$ cat config.mk
export PLATFORM = asap7
export DESIGN_NAME = adder_seq
export DESIGN_NICKNAME = d
export VERILOG_FILES = /design/src/rtl/adder_pkg.sv /design/src/rtl/adder_chunk.sv /design/src/rtl/adder_seq.sv
export SDC_FILE = /design/constraint.sdc
export NUM_CORES = 1
export LEC_CHECK = 0
export BUFFER_PORTS_ARGS = -buffer_cell BUFx2_ASAP7_75t_R
export CORE_MARGIN = 3
export CORE_UTILIZATION = 35
export CORNER = TC
export CTS_BUF_LIST = BUFx8_ASAP7_75t_R BUFx16f_ASAP7_75t_R
export CTS_CLUSTER_DIAMETER = 8
export DETAILED_ROUTE_END_ITERATION = 10
export PLACE_DENSITY_LB_ADDON = 0.2
export SYNTH_ARGS = -nofsm -noshare
export SYNTH_HDL_FRONTEND = slang
export SYNTH_SLANG_ARGS = --single-unit
$ cat constraint.sdc
# times in ps, capacitances in fF
create_clock -name clk -period 490 [get_ports clk]
set_input_delay 73.5 -clock clk [delete_from_list [all_inputs] [get_ports clk]]
set_output_delay 73.5 -clock clk [all_outputs]
set_load 1 [all_outputs]
$ cat src/rtl/adder_pkg.sv
// Shared types and sizing helpers for the multi-cycle adder.
package adder_pkg;

    typedef enum logic [1:0] {
        IDLE,
        RUN,
        DONE
    } adder_state_t;

    function automatic int nchunk(input int width, input int chunk);
        return width / chunk;
    endfunction

    // Chunk counter width; a single-chunk adder still needs one bit
    function automatic int cnt_width(input int n);
        return (n <= 1) ? 1 : $clog2(n);
    endfunction

endpackage

$ cat src/rtl/adder_chunk.sv
// Combinational CHUNK-bit adder slice shared by every RUN cycle.
module adder_chunk #(
    parameter int CHUNK = 2
) (
    input  logic [CHUNK-1:0] x,
    input  logic [CHUNK-1:0] y,
    input  logic             ci,
    output logic [CHUNK-1:0] s,
    output logic             co
);

    assign {co, s} = {1'b0, x} + {1'b0, y} + {{CHUNK{1'b0}}, ci};

endmodule

$ cat src/rtl/adder_seq.sv
// Multi-cycle adder: a + b + cin over WIDTH bits, CHUNK bits per clock.
// Define ADDER_SEQ_SUB_EN to add a 'sub' port selecting a - b.
module adder_seq
    import adder_pkg::*;
#(
    parameter int WIDTH = 8,
    parameter int CHUNK = 2
) (
    input  logic             clk,
    input  logic             rst,
    input  logic             start,
    input  logic [WIDTH-1:0] a,
    input  logic [WIDTH-1:0] b,
    input  logic             cin,
`ifdef ADDER_SEQ_SUB_EN
    input  logic             sub,
`endif
    output logic             busy,
    output logic             done,
    output logic [WIDTH-1:0] sum,
    output logic             carry
);

    localparam int NCHUNK = nchunk(WIDTH, CHUNK);
    localparam int CW     = cnt_width(NCHUNK);
    localparam logic [CW-1:0] LAST = CW'(NCHUNK - 1);

    adder_state_t     state;
    adder_state_t     state_nxt;
    logic [WIDTH-1:0] opa;
    logic [WIDTH-1:0] opb;
    logic [WIDTH-1:0] opa_sh;
    logic [WIDTH-1:0] opb_sh;
    logic [WIDTH-1:0] psum;
    logic [WIDTH-1:0] psum_nxt;
    logic             creg;
    logic [CW-1:0]    cnt;
    logic [CHUNK-1:0] slice_s;
    logic             slice_co;
    logic [WIDTH-1:0] b_eff;
    logic             c_eff;
    logic             accept;
    logic             last;

    // Subtraction is folded into the captured operands: a + ~b + 1
`ifdef ADDER_SEQ_SUB_EN
    assign b_eff = sub ? ~b : b;
    assign c_eff = sub ? 1'b1 : cin;
`else
    assign b_eff = b;
    assign c_eff = cin;
`endif

    assign accept = start && ((state == IDLE) || (state == DONE));
    assign last   = (state == RUN) && (cnt == LAST);
    assign busy   = (state == RUN);
    assign done   = (state == DONE);

    adder_chunk #(
        .CHUNK(CHUNK)
    ) u_chunk (
        .x (opa[CHUNK-1:0]),
        .y (opb[CHUNK-1:0]),
        .ci(creg),
        .s (slice_s),
        .co(slice_co)
    );

    // New chunks enter at the top of psum so the LSB chunk ends up at bit 0
    generate
        if (CHUNK == WIDTH) begin : g_single
            assign psum_nxt = slice_s;
            assign opa_sh   = '0;
            assign opb_sh   = '0;
        end else begin : g_multi
            assign psum_nxt = {slice_s, psum[WIDTH-1:CHUNK]};
            assign opa_sh   = {{CHUNK{1'b0}}, opa[WIDTH-1:CHUNK]};
            assign opb_sh   = {{CHUNK{1'b0}}, opb[WIDTH-1:CHUNK]};
        end
    endgenerate

    always_ff @(posedge clk or posedge rst) begin
        if (rst) begin
            state <= IDLE;
        end else begin
            state <= state_nxt;
        end
    end

    always_comb begin
        state_nxt = state;
        case (state)
            IDLE:    if (start) state_nxt = RUN;
            RUN:     if (cnt == LAST) state_nxt = DONE;
            DONE:    state_nxt = start ? RUN : IDLE;
            default: state_nxt = IDLE;
        endcase
    end

    // Result registers only move on the final RUN cycle
    always_ff @(posedge clk or posedge rst) begin
        if (rst) begin
            opa   <= '0;
            opb   <= '0;
            creg  <= 1'b0;
            psum  <= '0;
            cnt   <= '0;
            sum   <= '0;
            carry <= 1'b0;
        end else if (accept) begin
            opa  <= a;
            opb  <= b_eff;
            creg <= c_eff;
            psum <= '0;
            cnt  <= '0;
        end else if (state == RUN) begin
            opa  <= opa_sh;
            opb  <= opb_sh;
            creg <= slice_co;
            psum <= psum_nxt;
            cnt  <= cnt + CW'(1);
            if (last) begin
                sum   <= psum_nxt;
                carry <= slice_co;
            end
        end
    end

endmodule

==> results of run 1 <==
==> layout by cell type, fill, tap and decap left out <==
cell type / n
INVx2: 2
AND3x1: 2
AND2x4: 1
DFFASRHQNx1: 36
AO32x1: 17
OA211x2: 1
BUFx8: 5
OR3x1: 2
AOI21x1: 23
AO21x1: 3
BUFx2: 30
BUFx3: 2
INVx1: 38
OR2x2: 1
TIEHIx1: 36
NOR2x1: 1
NAND2x2: 1
OAI22x1: 6
AND4x1: 10
FAx1: 2
AND2x2: 1
==> stage by stage <==
| step | std cells | hold slack [ps] |
|---|---|---|
| 6_report | 280 | 49.49 |
| 5_1_grt | 280 | 47.91 |
| 4_1_cts | 280 | 49.15 |
| 3_5_place_dp | 275 | 57.45 |
| 3_3_place_gp | 275 | 56.87 |
| 2_1_floorplan | 193 | 54.95 |
==> power breakdown <==
part	internal, W	switching, W
Clock	0.0000347	0.0000259
Combinational	0.0000781	0.000101
Sequential	0.000148	0.0000395
==> metal layers <==
layer	share of wire, %	wire length, um
M7	0	0
M6	0	0
M5	4.3	21
M4	15	72
M3	44	215
M2	36	177
==> how the worst max path moves through the flow <==
| stage | start | endpoint | slack, ps | depth (start not counted) |
|---|---|---|---|---|
| after floorplan | opb[0] | sum[7] | 253 | 6 |
| after global placement | state[0] | opa[6] | 177 | 3 |
| after detailed placement | state[0] | opa[6] | 171 | 3 |
| after CTS | state[0] | busy | 134 | 4 |
| after global routing | state[0] | busy | 120 | 4 |
| final | state[0] | busy | 133 | 4 |
==> flip-flops by register name, indices dropped and copies added (netlist names) <==
| register | flops |
|---|---|
| opb | 8 |
| sum | 8 |
| opa | 8 |
| state | 2 |
| cnt | 2 |
| carry | 1 |
| psum | 6 |
| creg | 1 |
==> area by class of cell <==
cell class	instances	area [sq um]	area share, %
sequential	36	13.65	45.13
tie	36	1.575	5.207
clock buffer	5	0.8748	2.893
inverter	40	1.779	5.882
tap	60	1.750	5.786
timing repair buffer	32	2.362	7.811
multi-input combinational	71	8.252	27.29
==> cells by family (layout without fill, tap and decap cells) <==
family	after synthesis	count (layout)	synth area share, %
buf+inv	50	77	11.00
other cells	1	36	0.1774
compound gates	50	50	24.01
fa+ha+maj	2	2	1.656
flops	36	36	55.35
simple gates	19	19	7.806
==> flow_summary.yaml, run 1 <==
synth:
  synth.most_common_cell: "INVx1"
  synth-seq-cells: 36
  yosysSeqAreaShare_pct: 55.35
  ys_types: 21
  syn_inst: 158
  synthDominantCellAreaShare_pct: 55.35
  netlist_top_cells_count: "INVx1, DFFASRHQNx1, AOI21x1"
  yosys-top-cells-area: "DFFASRHQNx1, AOI21x1, AO32x1"
  netlist_area_sq_um: 24.66
  synth_top_cell_by_area: "DFFASRHQNx1"
  syn_area_per_cell_sq_um: 0.1560
  ys_warn_count: 1
  async_reset_ff_share_pct: 100.0
  synth_flop_cell: "DFFASRHQNx1"
worst_setup_path:
  crit-reg2reg-launch: "state[0]"
  crit_required_ps: 417
  critPathBufInv: 3
  arrival_ps: 283
  max_stage_delay_ps: 86
  cp_cell_sequence: "INVx2, NAND2x2, INVx2, BUFx2"
  start_kind: "flip-flop"
  r2r_cells: 3
  crit_path_end_kind: "output pin"
  slowest_stage: "DFFASRHQNx1"
  r2r-end: "opa[7]"
  crit_path_frequent_cell: "INVx2"
  crit_family: "buffers and inverters"
  worstSetupPathType: "reg2out"
  r2r_setup_slack_ps: 177
  path_max_fanout: 28
global_routing:
  use_m3_pct: 5.135
  gr-max-usage-layer: "M2"
  m2_usage_pct: 5.863
  track_usage_pct: 2.936
  grt.m4_usage_pct: 2.515
  grt_first_pass_wirelength_um: 779
  grt_overflow: 0
  grt_pass1_vias: 1546
  grt_max_degree: 37
clock_tree:
  cts_tree: "built"
  cts_root_buffer: "BUFx8"
  hold_buffers: 0
  htree_levels: 2
  cts_sinks: 36
  clk_pin_slew_ps: 14
  insertion_delay_ps: 47
  cts_buffer_depth: 2
  cts-buffers-inserted: 5
  post-cts-setup-buffers: 0
  ctsResizeCount: 0
detailed_routing:
  post_drt_wl_per_cell_um: 1.736
  drtIter0Drc: 35
  vias: 1613
  drt_wl_total_um: 486
  drc: 0
  avgViaCountPerCell: 5.761
  firstDrtPassIters: 2
  drtAntennaViolNets: 0
power_and_ir_drop:
  peakVddDrop_uv: 2805
  power_w: 0.0004275
  p_leak_nw: 16.65
  powerDensity_mw_per_mm2: 14140
sta:
  fin_skew_ps: 1.928
  worstMarginPinSlew_ps: 168.4
  setup_viol: 0
  fin_ws_ps: 133.3
  finalSetupTns_ps: 0
  rsz0062_at_grt: "no"
  slew_violations: 0
  finalHoldViolations: 0
  clock.fmax_ghz: 2.804
  period_share_pct: 72.79
  period_needed_ps: 356.7
  slew-limit-headroom_pct: 47.39
die:
  ios: 31
  die_y_um: 14.39
  die-area_sq_um: 207.1
  coreArea_sq_um: 67.36
  row_count: 30
  die_w_um: 14.39
  initial_core_util_pct: 36.60
final_layout:
  antenna-diode-count: 0
  final_cell_area_sq_um: 30.24
  layout-drive-gt1-share_pct: 20.00
  nNetsFinal: 244
  final_util_pct: 44.89
  nFillCells: 379
  areaGrowthSynthToFinish_pct: 22.65
min_path:
  hold_start: "b[6]"
  holdPathEnd: "opb[6]"
  hp-class: "in2reg"
  hold_path_depth: 2
placed_design:
  port_buffers: 30
  dp_slack_ps: 171.5
  gp_congestion: 0.5152
  place_area_sq_um: 29.36
  hpwlAfterDp_um: 381
run_status:
  outcome: "completed"
job:
  cap_violations: 0
(Power assumes the default switching activity.)
==> inputs of run 2 (changes only) <==
==> constraint.sdc (replaced) <==
# times in ps, capacitances in fF
create_clock -name clk -period 340 [get_ports clk]
set_input_delay 51 -clock clk [delete_from_list [all_inputs] [get_ports clk]]
set_output_delay 51 -clock clk [all_outputs]
set_load 1 [all_outputs]
==> flow_summary.yaml, run 2 (synthesized netlist as in run 1, its figures left out) <==
sta:
  finalHoldViolations: 0
  setup_viol: 0
  period_needed_ps: 298.8
  period_share_pct: 87.87
  slew-limit-headroom_pct: 61.12
  clock.fmax_ghz: 3.347
  finalSetupTns_ps: 0
  slew_violations: 0
  fin_skew_ps: 1.731
  worstMarginPinSlew_ps: 124.4
  rsz0062_at_grt: "no"
placed_design:
  port_buffers: 30
  gp_congestion: 0.5109
  place_area_sq_um: 29.80
  hpwlAfterDp_um: 381.2
final_layout:
  ff_latch_area_sq_um: 13.65
  multi_input_area_sq_um: 8.252
  areaGrowthSynthToFinish_pct: 24.42
  layout_common_cells: "INVx1, DFFASRHQNx1, TIEHIx1"
  nNetsFinal: 249
  antenna-diode-count: 0
  final_common_cell: "INVx1"
  largestRegisters: "opa: 8 flops, opb: 8 flops, sum: 8 flops"
  final_cell_area_sq_um: 30.68
  nFillCells: 383
  layout-drive-gt1-share_pct: 21.78
detailed_routing:
  post_drt_wl_per_cell_um: 1.765
  drt_wl_total_um: 503
  m2_length_um: 197
  wl_m4_um: 61
  drc: 0
  avgViaCountPerCell: 5.726
  drtIter0Drc: 69
  highest_layer: "M5"
  drtAntennaViolNets: 0
  vias: 1632
  firstDrtPassIters: 3
  wl_m3_um: 218
min_path:
  holdPathEnd: "opb[6]"
  hold_start: "b[6]"
  hold_path_depth: 2
  hp-class: "in2reg"
clock_tree:
  cts-buffers-inserted: 5
  insertion_delay_ps: 46
  htree_levels: 2
  cts_tree: "built"
  hold_buffers: 0
  cts_buffer_depth: 2
  cts_sinks: 36
  ctsResizeCount: 0
  cts_root_buffer: "BUFx8"
  clk_pin_slew_ps: 14
  post-cts-setup-buffers: 0
global_routing:
  grt_max_degree: 37
  grt_pass1_vias: 1626
  track_usage_pct: 3.030
  grt_overflow: 0
  grt_first_pass_wirelength_um: 807
worst_setup_path:
  crit_path_end_kind: "output pin"
  path_max_fanout: 11
  start_kind: "flip-flop"
  crit-reg2reg-launch: "opb[0]"
  r2r_cells: 6
  arrival_ps: 248
  worstSetupPathType: "reg2out"
  r2r_setup_slack_ps: 93
  slowest_stage: "DFFASRHQNx1"
  cp_cell_sequence: "BUFx3, NAND2x2, INVx2, BUFx2"
  crit_required_ps: 289
  max_stage_delay_ps: 92
  r2r-end: "sum[7]"
die:
  ios: 31
  die_w_um: 14.39
  initial_core_util_pct: 36.60
  coreArea_sq_um: 67.36
  row_count: 30
  die_y_um: 14.39
  die-area_sq_um: 207.1
job:
  cap_violations: 0
run_status:
  outcome: "completed"
power_and_ir_drop:
  powerDensity_mw_per_mm2: 20470
  p_leak_nw: 17.34
  peakVddDrop_uv: 3804
==> run 2: cell count changes in the layout (fill, tap and decap cells not counted) <==
cell,delta
BUFx3,+5
==> run 2: report_power, final <==
part	switching [W]	leakage [nW]	total (W)	internal, W
clock network	0.0000389	1.19	0.0000890	0.0000501
registers	0.0000507	6.25	0.000264	0.000214
logic	0.000154	9.90	0.000275	0.000121
total	0.000243	17.3	0.000628	0.000385
==> run 2: routing by layer <==
metal	up-vias	GRT usage, %
M7	-	0
M6	0	0
M5	0	1.373
M4	20	2.252
M3	54	5.220
M2	926	6.161
M1	632	-
==> run 2: critical path: cells and delay by family, from the launching register on <==
family        cells  cell delay [ps]
simple gates      1               31
buf+inv           3               77
flops             1               91
==> run 2: stage by stage <==
| step | cells | worst slack, ps | hold WS (ps) | total power (W) | utilization, % |
|---|---|---|---|---|---|
| after global routing | 285 | 31.73 | 25.42 | 0.0006585 | 45.54 |
| after detailed placement | 280 | 88.21 | 57.30 | 0.0005475 | 44.24 |
| after global placement | 280 | 90.12 | 56.82 | 0.0005442 | 44.24 |
| final | 285 | 41.24 | 26.94 | 0.0006281 | 45.54 |
| after CTS | 285 | 39.33 | 26.25 | 0.0006359 | 45.54 |
| after floorplan | 193 | 102.9 | 54.95 | 0.0005003 | - |
==> run 2: cell type report <==
type	count	share of cell area [%]
timing repair buffer	37	9.125
multi-input combinational	71	26.90
clock buffer	5	2.852
tie	36	5.133
sequential	36	44.49
tap	60	5.703
inverter	40	5.798
==> run 2: worst max-delay path by stage <==
stage                  start  endpoint  slack [ps]  depth (start not counted)
finish              state[1]      busy          41                          4
detailed placement    opb[0]    sum[7]          88                          6
global placement      opb[0]    sum[7]          90                          6
global route        state[1]      busy          32                          4
CTS                 state[1]      busy          39                          4
floorplan             opb[0]    sum[7]         103                          6
==> inputs of run 3 (changes only) <==
--- a/config.mk
+++ b/config.mk
@@ -12,6 +12,7 @@
 export CTS_BUF_LIST = BUFx8_ASAP7_75t_R BUFx16f_ASAP7_75t_R
 export CTS_CLUSTER_DIAMETER = 8
 export DETAILED_ROUTE_END_ITERATION = 10
+export GPL_TIMING_DRIVEN = 0
 export PLACE_DENSITY_LB_ADDON = 0.2
 export SYNTH_ARGS = -nofsm -noshare
 export SYNTH_HDL_FRONTEND = slang
==> flow_summary.yaml, run 3 (synthesized netlist as in run 1, its figures left out) <==
global_routing:
  track_usage_pct: 2.992
  grt_first_pass_wirelength_um: 812
  grt_max_degree: 37
  grt_pass1_vias: 1613
  grt_overflow: 0
die:
  die-area_sq_um: 207.1
  ios: 31
  coreArea_sq_um: 67.36
  row_count: 30
  die_w_um: 14.39
  die_y_um: 14.39
  initial_core_util_pct: 36.60
power_and_ir_drop:
  p_leak_nw: 18.77
  sw_frac_of_total_pct: 37.44
  internal_power_w: 0.0004138
  peakVddDrop_uv: 3671
  power_w: 0.0006615
  powerDensity_mw_per_mm2: 20870
  power_frac_clock_pct: 16.8
  p_switching_w: 0.0002477
  sequentialPowerShare_pct: 39.5
  combPwrFrac_pct: 43.8
worst_setup_path:
  slowest_stage: "DFFASRHQNx1"
  arrival_ps: 222
  worstSetupPathType: "reg2out"
  cp_cell_sequence: "BUFx6f, INVx2, NAND2x2, INVx2, BUFx2"
  crit_path_frequent_cell: "INVx2"
  max_stage_delay_ps: 60
  start_kind: "flip-flop"
  crit_required_ps: 289
  path_max_fanout: 10
  crit_path_end_kind: "output pin"
detailed_routing:
  post_drt_wl_per_cell_um: 1.695
  avgViaCountPerCell: 5.671
  drtIter0Drc: 48
  vias: 1656
  drtAntennaViolNets: 0
  drt_wl_total_um: 495
  drc: 0
  firstDrtPassIters: 2
clock_tree:
  clk_pin_slew_ps: 15
  insertion_delay_ps: 47
  ctsResizeCount: 0
  cts_root_buffer: "BUFx8"
  htree_levels: 2
  cts_buffer_depth: 2
  hold_buffers: 0
  cts-buffers-inserted: 5
  cts_sinks: 36
  post-cts-setup-buffers: 0
  cts_tree: "built"
sta:
  fin_skew_ps: 1.901
  period_needed_ps: 272.9
  rsz0062_at_grt: "no"
  setup_viol: 0
  clock.fmax_ghz: 3.665
  finalSetupTns_ps: 0
  slew_violations: 0
  period_share_pct: 80.25
  worstMarginPinSlew_ps: 77.48
  finalHoldViolations: 0
  fin_ws_ps: 67.14
  slew-limit-headroom_pct: 75.79
placed_design:
  dp_slack_ps: 83.35
  hpwlAfterDp_um: 375.9
  port_buffers: 30
  gp_congestion: 0.5042
final_layout:
  nFillCells: 386
  antenna-diode-count: 0
  nNetsFinal: 254
  largestRegisters: "opa: 8 flops, opb: 8 flops, sum: 8 flops"
  layout-drive-gt1-share_pct: 24.14
  final_common_cell: "INVx1"
  layout_common_cells: "INVx1, DFFASRHQNx1, TIEHIx1"
  areaGrowthSynthToFinish_pct: 28.56
run_status:
  outcome: "completed"
min_path:
  hp-class: "in2async"
job:
  cap_violations: 0
-- run 3: cell types whose count changed in the layout (fill, tap and decap cells not counted) --
cell | previous run | this run
BUFx6f | 0 | 3
BUFx2 | 30 | 34
BUFx3 | 7 | 4
BUFx8 | 5 | 7
BUFx10 | 0 | 1
-- run 3: power by group through the flow --
| stage | Combinational, W | Clock [W] | Sequential (W) |
|---|---|---|---|
| final | 0.000289 | 0.000111 | 0.000261 |
| after global placement | 0.000290 | 0 | 0.000265 |
| after detailed placement | 0.000293 | 0 | 0.000265 |
| after CTS | 0.000293 | 0.000112 | 0.000262 |
| after global routing | 0.000311 | 0.000116 | 0.000266 |
| after floorplan | 0.000242 | 0 | 0.000258 |
-- run 3: per-layer routing --
metal / wire [um] / share of wire (%) / vias to the layer above / track usage, %
M3: 205 / 41 / 79 / 4.836
M2: 195 / 39 / 914 / 6.478
M6: 0 / 0 / 0 / 0
M4: 67 / 14 / 19 / 2.271
M7: 0 / 0 / - / 0
M5: 27 / 5.5 / 0 / 1.277
M1: - / - / 644 / -
-- run 3: worst max-delay path: cells and delay by family (launching register included) --
family,cells,cell delay (ps)
and+or+nand+nor,1,29
DFF,1,60
buffers and inverters,4,84
-- run 3: worst paths after layout --
kind | startpoint | end | slack, ps | depth (start not counted)
min reg2reg | opb[3] | opb[3] | 57 | 1
min in group clk | a[7] | opa[7] | 26 | 2
max | state[0] | busy | 67 | 5
min | rst | cnt[0] | 18 | 2
max reg2reg | opb[0] | sum[7] | 89 | 6
max in group asynchronous | rst | carry | 229 | 4
-- run 3: through the flow --
stage	cells	hold slack, ps	cell area, sq um	utilization, %
after floorplan	193	54.95	26.19	-
after global placement	283	56.78	30.12	44.72
after detailed placement	283	57.18	30.12	44.72
after CTS	290	26.14	31.35	46.54
after global routing	292	19.13	31.70	47.06
final	292	17.67	31.70	47.06
-- run 3: area by class of cell --
class / count / area [sq um] / area share [%]
Sequential cell: 36 / 13.65 / 43.05
Multi-Input combinational cell: 71 / 8.252 / 26.03
Timing Repair Buffer: 32 / 2.537 / 8.004
Inverter: 40 / 1.779 / 5.612
Tap cell: 60 / 1.750 / 5.520
Tie cell: 36 / 1.575 / 4.968
Clock buffer: 7 / 1.225 / 3.864
Buffer: 10 / 0.9331 / 2.944
